`src/rtl/fifo_pkg.sv`:
```
// ---------------------------------------------------------------------------
// fifo_pkg
// Shared definitions for the synchronous FIFO family.
//   FIFO_MODE_STD  : registered read; rd_data/rd_valid appear the cycle
//                    after an accepted pop.
//   FIFO_MODE_FWFT : first-word-fall-through; the head word is always
//                    presented on rd_data while the FIFO is not empty.
//   is_pow2()      : elaboration-time helper for parameter checks.
// ---------------------------------------------------------------------------
package fifo_pkg;

    localparam int FIFO_MODE_STD  = 0;
    localparam int FIFO_MODE_FWFT = 1;

    function automatic bit is_pow2(input int value);
        return (value > 0) && ((value & (value - 1)) == 0);
    endfunction

endpackage : fifo_pkg

```
`src/rtl/fifo_ram.sv`:
```
// ---------------------------------------------------------------------------
// fifo_ram
// DATA_W x DEPTH storage array: synchronous write, asynchronous read.
// Ports:
//   clk      in   write clock (rising edge)
//   we_i     in   write enable
//   waddr_i  in   write address  [AW-1:0]
//   wdata_i  in   write data     [DATA_W-1:0]
//   raddr_i  in   read address   [AW-1:0]
//   rdata_o  out  read data      [DATA_W-1:0], combinational from raddr_i
// ---------------------------------------------------------------------------
module fifo_ram #(
    parameter int DATA_W = 8,
    parameter int DEPTH  = 8,
    parameter int AW     = $clog2(DEPTH)
) (
    input  logic              clk,
    input  logic              we_i,
    input  logic [AW-1:0]     waddr_i,
    input  logic [DATA_W-1:0] wdata_i,
    input  logic [AW-1:0]     raddr_i,
    output logic [DATA_W-1:0] rdata_o
);

    logic [DATA_W-1:0] mem_q [DEPTH];

    // NOTE: the array has no reset on purpose; the FIFO pointers decide
    // which entries are meaningful, and a reset port here would turn the
    // array into flops instead of a RAM.
    always_ff @(posedge clk) begin
        if (we_i) begin
            mem_q[waddr_i] <= wdata_i;
        end
    end

    assign rdata_o = mem_q[raddr_i];

endmodule : fifo_ram

```
`src/rtl/fifo_sync_flex.sv`:
```
// ---------------------------------------------------------------------------
// fifo_sync_flex
// Single-clock FIFO with selectable read style (standard or FWFT),
// programmable almost-full/almost-empty levels and sticky error flags.
// Ports:
//   clk           in   clock, rising edge
//   rst_n         in   asynchronous active-low reset
//   clr           in   synchronous flush (pointers, error flags, rd_valid)
//   wr_en/wr_data in   push request and word
//   rd_en         in   pop request
//   rd_data       out  read word
//   rd_valid      out  rd_data qualifier
//   full, empty, almost_full, almost_empty  out  status flags
//   count         out  occupancy 0..DEPTH
//   overflow      out  sticky: write attempted while full
//   underflow     out  sticky: read attempted while empty
// ---------------------------------------------------------------------------
module fifo_sync_flex
    import fifo_pkg::*;
#(
    parameter int DATA_W    = 8,
    parameter int DEPTH     = 8,
    parameter int MODE      = FIFO_MODE_FWFT,
    parameter int AF_THRESH = DEPTH - 2,
    parameter int AE_THRESH = 1
) (
    input  logic                     clk,
    input  logic                     rst_n,
    input  logic                     clr,
    input  logic                     wr_en,
    input  logic [DATA_W-1:0]        wr_data,
    input  logic                     rd_en,
    output logic [DATA_W-1:0]        rd_data,
    output logic                     rd_valid,
    output logic                     full,
    output logic                     empty,
    output logic                     almost_full,
    output logic                     almost_empty,
    output logic [$clog2(DEPTH):0]   count,
    output logic                     overflow,
    output logic                     underflow
);

    localparam int AW = $clog2(DEPTH);
    localparam logic [AW:0] PTR_ONE = (AW+1)'(1);
    localparam logic [AW:0] AF_LVL  = (AW+1)'(AF_THRESH);
    localparam logic [AW:0] AE_LVL  = (AW+1)'(AE_THRESH);

    // ---------------- parameter legality ----------------
    if (DATA_W < 1) begin : g_bad_data_w
        $error("fifo_sync_flex: DATA_W must be >= 1");
    end
    if (DEPTH < 2 || !is_pow2(DEPTH)) begin : g_bad_depth
        $error("fifo_sync_flex: DEPTH must be a power of 2 and >= 2");
    end
    if (MODE != FIFO_MODE_STD && MODE != FIFO_MODE_FWFT) begin : g_bad_mode
        $error("fifo_sync_flex: MODE must be FIFO_MODE_STD or FIFO_MODE_FWFT");
    end
    if (AF_THRESH < 1 || AF_THRESH > DEPTH) begin : g_bad_af
        $error("fifo_sync_flex: AF_THRESH must be in 1..DEPTH");
    end
    if (AE_THRESH < 0 || AE_THRESH > DEPTH - 1) begin : g_bad_ae
        $error("fifo_sync_flex: AE_THRESH must be in 0..DEPTH-1");
    end

    // ---------------- pointer / flag state ----------------
    // Pointers carry one extra wrap bit so full and empty are distinguishable
    // when the address bits match.
    logic [AW:0]       wptr_q, wptr_d;
    logic [AW:0]       rptr_q, rptr_d;
    logic              overflow_q, overflow_d;
    logic              underflow_q, underflow_d;
    logic              wr_acc, rd_acc;
    logic [DATA_W-1:0] ram_rdata;

    // Acceptance looks only at registered full/empty: no same-cycle bypass,
    // and clr overrides both requests.
    assign wr_acc = wr_en && !full  && !clr;
    assign rd_acc = rd_en && !empty && !clr;

    // NOTE: combinational next-state logic uses blocking assignments with
    // every output defaulted first (no latches); the registers below use
    // non-blocking assignments only.
    always_comb begin
        wptr_d      = wptr_q;
        rptr_d      = rptr_q;
        overflow_d  = overflow_q;
        underflow_d = underflow_q;
        if (clr) begin
            wptr_d      = '0;
            rptr_d      = '0;
            overflow_d  = 1'b0;
            underflow_d = 1'b0;
        end else begin
            if (wr_acc)         wptr_d      = wptr_q + PTR_ONE;
            if (rd_acc)         rptr_d      = rptr_q + PTR_ONE;
            if (wr_en && full)  overflow_d  = 1'b1;
            if (rd_en && empty) underflow_d = 1'b1;
        end
    end

    always_ff @(posedge clk or negedge rst_n) begin
        if (!rst_n) begin
            wptr_q      <= '0;
            rptr_q      <= '0;
            overflow_q  <= 1'b0;
            underflow_q <= 1'b0;
        end else begin
            wptr_q      <= wptr_d;
            rptr_q      <= rptr_d;
            overflow_q  <= overflow_d;
            underflow_q <= underflow_d;
        end
    end

    // Status is purely a function of registered pointers, so an asynchronous
    // reset drives every flag to its idle value without a clock.
    assign empty        = (wptr_q == rptr_q);
    assign full         = (wptr_q[AW] != rptr_q[AW]) &&
                          (wptr_q[AW-1:0] == rptr_q[AW-1:0]);
    assign count        = wptr_q - rptr_q;
    assign almost_full  = (count >= AF_LVL);
    assign almost_empty = (count <= AE_LVL);
    assign overflow     = overflow_q;
    assign underflow    = underflow_q;

    // ---------------- storage ----------------
    fifo_ram #(
        .DATA_W (DATA_W),
        .DEPTH  (DEPTH),
        .AW     (AW)
    ) u_ram (
        .clk     (clk),
        .we_i    (wr_acc),
        .waddr_i (wptr_q[AW-1:0]),
        .wdata_i (wr_data),
        .raddr_i (rptr_q[AW-1:0]),
        .rdata_o (ram_rdata)
    );

    // ---------------- read port ----------------
    if (MODE == FIFO_MODE_STD) begin : g_std
        logic [DATA_W-1:0] rd_data_q, rd_data_d;
        logic              rd_valid_q, rd_valid_d;

        // rd_acc is already false during clr, which also drops rd_valid;
        // rd_data simply holds its last popped word.
        always_comb begin
            rd_data_d  = rd_data_q;
            rd_valid_d = rd_acc;
            if (rd_acc) rd_data_d = ram_rdata;
        end

        always_ff @(posedge clk or negedge rst_n) begin
            if (!rst_n) begin
                rd_data_q  <= '0;
                rd_valid_q <= 1'b0;
            end else begin
                rd_data_q  <= rd_data_d;
                rd_valid_q <= rd_valid_d;
            end
        end

        assign rd_data  = rd_data_q;
        assign rd_valid = rd_valid_q;
    end else begin : g_fwft
        assign rd_data  = ram_rdata;
        assign rd_valid = !empty;
    end

endmodule : fifo_sync_flex

```
`config.mk`:
```
export PLATFORM = ihp-sg13g2
export DESIGN_NAME = fifo_sync_flex
export DESIGN_NICKNAME = d
export VERILOG_FILES = /design/src/rtl/fifo_pkg.sv /design/src/rtl/fifo_ram.sv /design/src/rtl/fifo_sync_flex.sv
export SDC_FILE = /design/constraint.sdc
export NUM_CORES = 1
export LEC_CHECK = 0
export BUFFER_PORTS_ARGS = -buffer_cell sg13g2_buf_2
export CELL_PAD_IN_SITES_DETAIL_PLACEMENT = 1
export CELL_PAD_IN_SITES_GLOBAL_PLACEMENT = 1
export CORE_UTILIZATION = 50
export DETAILED_ROUTE_END_ITERATION = 7
export PLACE_DENSITY = 0.82
export SYNTH_ARGS = -nofsm -noshare
export SYNTH_HDL_FRONTEND = slang
export SYNTH_SLANG_ARGS = --single-unit
```
`constraint.sdc`:
```
create_clock -name clk -period 1.7 [get_ports clk]
set_input_delay 0.34 -clock clk [delete_from_list [all_inputs] [get_ports clk]]
set_output_delay 0.34 -clock clk [all_outputs]
set_load 0.1 [all_outputs]
```
==> flow_metrics.py, run 1 <==
metrics = {
    "global_route": {
        "grt_overflow": 0,
        "grt_usage_pct": 7.83,
        "grt_pass1_vias": 2582,
        "grt_pass1_wl_um": 18800,
        "grt_max_degree": 17,
        "grt_antenna_before_repair": 0,
    },
    "finish": {
        "final_util_pct": 66.8,
        "num_antenna_cells": 0,
        "nets": 416,
        "fillers": 698,
        "multi_input_area_um2": 2710,
        "stdcell_count": 407,
        "area_growth_pct": 27.6,
        "regArea_um2": 3630,
        "fin_area_um2": 8340,
        "drive_gt1_share_pct": 21.4,
    },
    "detailed_routing": {
        "antenna_left": 0,
        "vias": 2441,
        "dr.first_iter.drc_count": 152,
        "first_pass_iters": 4,
        "viasPerCell": 6.00,
        "drc": 0,
        "drt-total-wl_um": 13000,
        "post_drt_wl_per_cell_um": 31.8,
    },
    "timing": {
        "fin_ws_ns": -0.258,
        "finalHoldViolCount": 0,
        "finalMaxSlewViolations": 0,
        "post-route-period-util_pct": 115,
        "drv_fanout": 1,
        "min_period_ns": 1.96,
        "setup_viol": 3,
        "max-slew-margin-rel_pct": 89.5,
        "tightest_slew_ns": 0.263,
        "worst_clock_skew_ns": 0.00600,
        "rsz0062_at_grt": "true",
        "max_clock_freq_ghz": 0.511,
    },
    "run_status": {
        "violations": "max-fanout violations, negative setup slack",
        "outcome": "finished, violations left",
    },
    "worst_setup_path": {
        "max_stage_delay_ns": 0.25,
        "cp_max_fo": 5,
        "cp-start-kind": "flip-flop",
        "cp_cell_sequence": "buf_8 > nor2b_1 > a21oi_1 > a221oi_1 > xnor2_1 > o21ai_1 > buf_16",
        "slowest_stage": "o21ai_1",
        "setup.worst_path.end_class": "primary output",
        "required_ns": 1.36,
        "critPathKind": "reg2out",
        "worstPathArrival_ns": 1.62,
    },
    "pwr": {
        "power_density_nw_per_um2": 692,
        "vdd_drop_max_mv": 11.7,
        "p_leak_nw": 282,
    },
    "floorplanning": {
        "coreArea_um2": 12500,
        "rows": 29,
        "start_util_pct": 52.4,
        "ios": 32,
        "taps": 0,
        "die-area_um2": 22300,
        "die_width_um": 149,
        "chipHeight_um": 149,
    },
    "logic_synthesis": {
        "synth_top_cells_by_count": "dfrbpq_1, mux2_1, mux4_1, nor2_1",
        "yosys_warnings": 1,
        "synth_cell_types": 27,
        "synthTopCellsByArea": "dfrbpq_1, mux2_1, mux4_1",
        "yosysTopAreaCellShare_pct": 55.5,
        "yosysSeqAreaShare_pct": 55.5,
        "synth-main-ff-cell": "dfrbpq_1",
        "netlist_instances": 258,
        "ys_ff_latch": 74,
        "avgSynthCellArea_um2": 25.3,
        "synth_area_leader_cell": "dfrbpq_1",
        "yosysMostFrequentCell": "dfrbpq_1",
        "synth_area_um2": 6530,
    },
    "clocking": {
        "cts_hold_buf": 0,
        "cts_tree": "built",
        "numCtsBuffers": 17,
        "cts_sinks": 74,
        "root_buffer": "buf_4",
        "insertion_delay_ns": 0.33,
        "htree_num_levels": 4,
        "cts.reportedPaths.clkPinSlew_ns": 0.03,
        "clockBufferDepth": 2,
    },
    "job": {
        "maxCapViolations": 0,
    },
    "min_path": {
        "min_path_type": "in2async",
    },
    "placement": {
        "dpl.hpwl_um": 8460,
        "post_dp_cell_area_um2": 7540,
        "gp_congestion": 0.464,
        "dp_cells": 368,
        "io_buffers": 31,
    },
}
[final timing paths]
| check | start | end | slack [ns] | cells after the start |
|---|---|---|---|---|
| min in group clk | wr_en | overflow$_DFFE_PN0P_ | 0.23 | 3 |
| max reg2reg | rptr_q[1]$_DFFE_PN0P_ | u_ram.mem_q[1][1]$_DFFE_PP_ | 0.08 | 10 |
| max | rptr_q[1]$_DFFE_PN0P_ | almost_empty | -0.26 | 7 |
| min reg2reg | underflow$_DFFE_PN0P_ | underflow$_DFFE_PN0P_ | 0.28 | 2 |
| min | rst_n | underflow$_DFFE_PN0P_ | 0.19 | 1 |
| max in group asynchronous | rst_n | rptr_q[1]$_DFFE_PN0P_ | 1.20 | 2 |
[metrics by stage]
step	setup WS [ns]	hold WS [ns]	setup TNS, ns	total power, mW
after floorplan	-0.785	0.299	-1.22	3.95
after global placement	0.0675	0.271	0	4.37
after detailed placement	0.0596	0.279	0	4.41
after CTS	-0.119	0.174	-0.279	5.67
after global routing	-0.368	0.164	-1.38	5.96
final	-0.258	0.189	-0.684	5.77
[kinds of logic after synthesis]
kind of cell | count (synthesis) | synth area share (%)
multiplexers | 88 | 29.3
flip-flops | 74 | 55.5
buffers and inverters | 21 | 3.28
XOR/XNOR | 14 | 3.11
AO/OA/AOI/OAI | 11 | 1.67
other | 1 | 0.111
AND/OR/NAND/NOR | 49 | 7.03
[timing repair]
| item | in CTS | in global routing |
|---|---|---|
| setup buffers | 6 | 12 |
| pin swaps | 3 | 8 |
| resized for setup | 26 | 26 |
| setup endpoints to repair | 12 | 24 |
| cloned | 0 | 0 |
[per-layer routing]
metal	wire length (um)	share of wire [%]	GRT usage, %
Metal2	7440	57	20.4
Metal3	5250	41	11.8
Metal4	264	2.0	0.145
Metal5	0	0	0
[worst max-delay path: cells and delay by family, from the launching register on]
family,cells,cell delay (ns)
simple gates,1,0.12
compound gates,3,0.56
flops,1,0.20
buf+inv,2,0.24
xor+xnor,1,0.17
[where the power goes]
group	internal, mW	total (mW)	switching [mW]
clock network	0.719	1.20	0.476
registers	2.72	2.82	0.101
logic	0.810	1.75	0.938
total	4.25	5.77	1.51
[flip-flops by register name, summed over array words and instances (netlist names)]
signal / cells
wptr_q: 4
underflow: 1
rptr_q: 4
u_ram.mem_q: 64
overflow: 1
[layout by cell type, fill, tap and decap left out]
cell	instances
a21o_2	1
a21oi_1	3
a21oi_2	1
a221oi_1	1
and2_1	4
and3_1	1
buf_1	27
buf_16	6
buf_2	26
buf_4	9
buf_8	26
dfrbpq_1	70
dfrbpq_2	4
inv_1	9
inv_2	3
inv_4	1
mux2_1	72
mux4_1	16
nand2_1	6
nand2_2	3
nand2b_1	3
nand3_1	1
nand4_1	7
nor2_1	11
nor2_2	2
nor2b_1	3
nor2b_2	2
nor3_1	3
nor3_2	2
nor4_2	1
o21ai_1	5
tiehi	64
xnor2_1	8
xor2_1	6
[layout make-up]
cell class                      count  area share (%)
Clock inverter                      6           0.392
Clock buffer                       17            4.70
Inverter                            7           0.588
Multi-Input combinational cell    162            32.5
Tie cell                           64            5.57
Sequential cell                    74            43.6
Timing Repair Buffer               77            12.7
(Power assumes the default switching activity.)
==> inputs of run 2 (changes only) <==
CTS_CLUSTER_SIZE = 5   (was unset)
PLACE_DENSITY = 0.81   (was 0.82)
SYNTH_HIERARCHICAL = 1   (was unset)
==> run 2 against run 1 <==
- the run still ends with max-fanout violations, negative setup slack unresolved
- sequential power down 4%
- global-route usage up 0.12 points
- critical path depth down 1
- sequential share of layout area down 2.0 points
- synthesized cell count up 8.1%
- final area up 4.9%
- count of clock-buffer cells in the layout up 8
- worst setup slack better by 0.13 ns
- die area up 5.1%
- clock skew down 0.0022 ns
- combinational power down 41%
- routed wire length up 6.0%
==> flow_metrics.py, run 2 <==
metrics = {
    "floorplanning": {
        "die-area_um2": 23400,
        "rows": 30,
        "coreArea_um2": 13300,
        "start_util_pct": 52.3,
        "die_width_um": 153,
        "taps": 0,
        "chipHeight_um": 153,
        "ios": 32,
    },
    "clocking": {
        "cts_sinks": 74,
        "cts.reportedPaths.clkPinSlew_ns": 0.03,
        "insertion_delay_ns": 0.34,
        "root_buffer": "buf_4",
        "clockBufferDepth": 2,
        "cts_tree": "built",
        "numCtsBuffers": 17,
        "htree_num_levels": 4,
    },
    "finish": {
        "layout_common_cells": "mux2_1, dfrbpq_1, tiehi, buf_1, buf_2",
        "layout_commonest_cell": "mux2_1",
        "largest_registers": "u_ram/mem_q: 64 flops, rptr_q: 4 flops, wptr_q: 4 flops",
        "fillers": 759,
        "fin_area_um2": 8740,
        "largest_reg_flops": 64,
        "num_antenna_cells": 0,
        "nets": 441,
        "top_register": "u_ram/mem_q",
        "drive_gt1_share_pct": 23.9,
        "area_growth_pct": 25.4,
    },
    "worst_setup_path": {
        "r2r_cells": 8,
        "reg2reg_slack_ns": 0.04,
        "crit_start": "rptr_q[1]$_DFFE_PN0P_",
        "setup.worst_path.end_class": "primary output",
        "critPathKind": "reg2out",
        "worstPathArrival_ns": 1.49,
        "r2r-end": "u_ram/mem_q[3][6]$_DFFE_PP_",
        "r2r-start": "rptr_q[2]$_DFFE_PN0P_",
        "endpoint": "almost_empty",
        "required_ns": 1.36,
        "cp-start-kind": "flip-flop",
        "cp_max_fo": 8,
    },
    "logic_synthesis": {
        "synth-main-ff-cell": "dfrbpq_1",
        "synth_area_leader_cell": "dfrbpq_1",
        "yosys_warnings": 4,
        "ys_ff_latch": 74,
        "synth_top_cells_by_count": "dfrbpq_1, mux2_1, mux4_1, a21oi_1, o21ai_1",
        "synth_comb_area_leader": "multiplexers",
        "synthTopCellsByArea": "dfrbpq_1, mux2_1, mux4_1",
        "synth_cell_types": 37,
        "synth-compound-area-share_pct": 4.16,
        "avgSynthCellArea_um2": 25.0,
        "yosysTopAreaCellShare_pct": 52.0,
        "yosysSeqAreaShare_pct": 52.0,
        "synth_area_um2": 6970,
        "muxShareOfSynthArea_pct": 28.0,
        "netlist_instances": 279,
        "yosys.area_share.simple_pct": 8.33,
        "synth_xor_area_share_pct": 2.29,
    },
    "pwr": {
        "p_int_mw": 3.86,
        "power_density_nw_per_um2": 573,
        "vdd_drop_max_mv": 8.13,
        "p_leak_nw": 311,
        "p_comb_share_pct": 20.5,
        "net-switching-power_mw": 1.15,
        "clkPwrFrac_pct": 25.4,
        "switching_share_pct": 22.9,
        "pwr-share-seq_pct": 54.1,
    },
    "run_status": {
        "violations": "max-fanout violations, negative setup slack",
        "outcome": "finished, violations left",
    },
    "timing": {
        "tightest_slew_ns": 0.342,
        "min_period_ns": 1.83,
        "post-route-period-util_pct": 107,
        "drv_fanout": 1,
        "max_clock_freq_ghz": 0.547,
        "fin_ws_ns": -0.127,
        "finalHoldViolCount": 0,
        "finalMaxSlewViolations": 0,
        "max-slew-margin-rel_pct": 86.4,
        "rsz0062_at_grt": "true",
        "fin_worst_hold_slack_ns": 0.183,
        "setup_viol": 3,
        "worst_clock_skew_ns": 0.00385,
    },
    "global_route": {
        "grt_antenna_before_repair": 0,
        "grt_pass1_wl_um": 20400,
        "grt_max_degree": 17,
        "grt_pass1_vias": 2876,
        "grt_overflow": 0,
        "grt_usage_pct": 7.95,
    },
    "detailed_routing": {
        "post_drt_wl_per_cell_um": 31.2,
        "viasPerCell": 6.02,
        "first_pass_iters": 5,
        "antenna_left": 0,
        "drt-total-wl_um": 13700,
        "vias": 2648,
        "dr.first_iter.drc_count": 149,
        "drc": 0,
    },
    "placement": {
        "place_ws_ns": 0.134,
        "io_buffers": 31,
        "gp_congestion": 0.469,
        "post_dp_cell_area_um2": 7900,
        "dpl.hpwl_um": 9010,
    },
    "min_path": {
        "min_path_type": "in2reg",
        "min_from": "clr",
    },
    "job": {
        "maxCapViolations": 0,
    },
}
==> run 2: cell types whose count changed in the layout (fill, tap and decap cells not counted), sizes merged, moves of 3 or more <==
cell	delta
nor3	-3
and2	-4
buf	+15
or3	+9
nand2b	+7
nor2	-3
a21oi	+10
nand4	-4
nand2	-4
o21ai	+5
==> run 2: worst min-delay path by stage <==
stage	endpoint	slack (ns)	cells past startpoint
3_3_place_gp	overflow$_DFFE_PN0P_	0.27	2
5_1_grt	rptr_q[1]$_DFFE_PN0P_	0.16	1
3_5_place_dp	underflow$_DFFE_PN0P_	0.27	2
2_1_floorplan	u_ram/mem_q[5][0]$_DFFE_PP_	0.30	1
4_1_cts	wptr_q[0]$_DFFE_PN0P_	0.18	2
6_report	wptr_q[3]$_DFFE_PN0P_	0.18	2
==> run 2: logic make-up (layout without fill, tap and decap cells) <==
kind of cell,Yosys count,in the layout
other,1,64
flip-flops,74,74
AO/OA/AOI/OAI,28,28
AND/OR/NAND/NOR,52,52
multiplexers,90,90
XOR/XNOR,11,11
buffers and inverters,23,121
==> run 2: per-layer routing <==
| layer | routed length (um) | vias to the layer above | global-route usage [%] |
|---|---|---|---|
| Metal1 | - | 1344 | - |
| Metal2 | 7780 | 1243 | 21.3 |
| Metal3 | 5540 | 57 | 11.4 |
| Metal4 | 408 | 4 | 0.331 |
| Metal5 | 10 | - | 0 |
==> run 2: final cells by class <==
type                       instances  area, um2  area share (%)
tie                               64        464            5.31
sequential                        74       3640            41.6
inverter                           6       34.5           0.394
multi-input combinational        181       3000            34.4
clock buffer                      25        450            5.15
timing repair buffer              84       1120            12.8
clock inverter                     6       32.7           0.374
==> run 2: what timing repair did <==
action | 4_1_cts | 5_1_grt
setup buffers | 11 | 13
gates resized for setup | 18 | 22
hold buffers | 0 | 0
pin swaps | 9 | 9
endpoints found under the setup margin | 15 | 15
endpoints found under the hold margin | 0 | 0
==> run 2: power groups by stage <==
stage               Combinational (mW)  Clock [mW]  Sequential [mW]
finish                            1.03        1.27             2.71
floorplan                        0.702           0             2.71
detailed placement               0.920           0             2.73
global route                      1.09        1.37             2.73
global placement                 0.906           0             2.73
CTS                              0.961        1.29             2.71
==> run 2: worst max-delay path, stage by stage (launching register included) <==
cell	delay [ns]
dfrbpq_2	0.24
buf_1	0.11
xnor2_1	0.16
mux2_1	0.15
nand3_1	0.10
o21ai_1	0.24
buf_16	0.16
==> run 2: stage by stage <==
step | TNS [ns] | power [mW] | util [%] | cells
floorplan | -21.28 | 3.41 | - | 342
global placement | 0 | 3.63 | 59.2 | 386
detailed placement | 0 | 3.65 | 59.2 | 386
CTS | -0.133 | 4.96 | 64.0 | 428
global route | -2.60 | 5.18 | 65.6 | 440
finish | -0.323 | 5.01 | 65.6 | 440
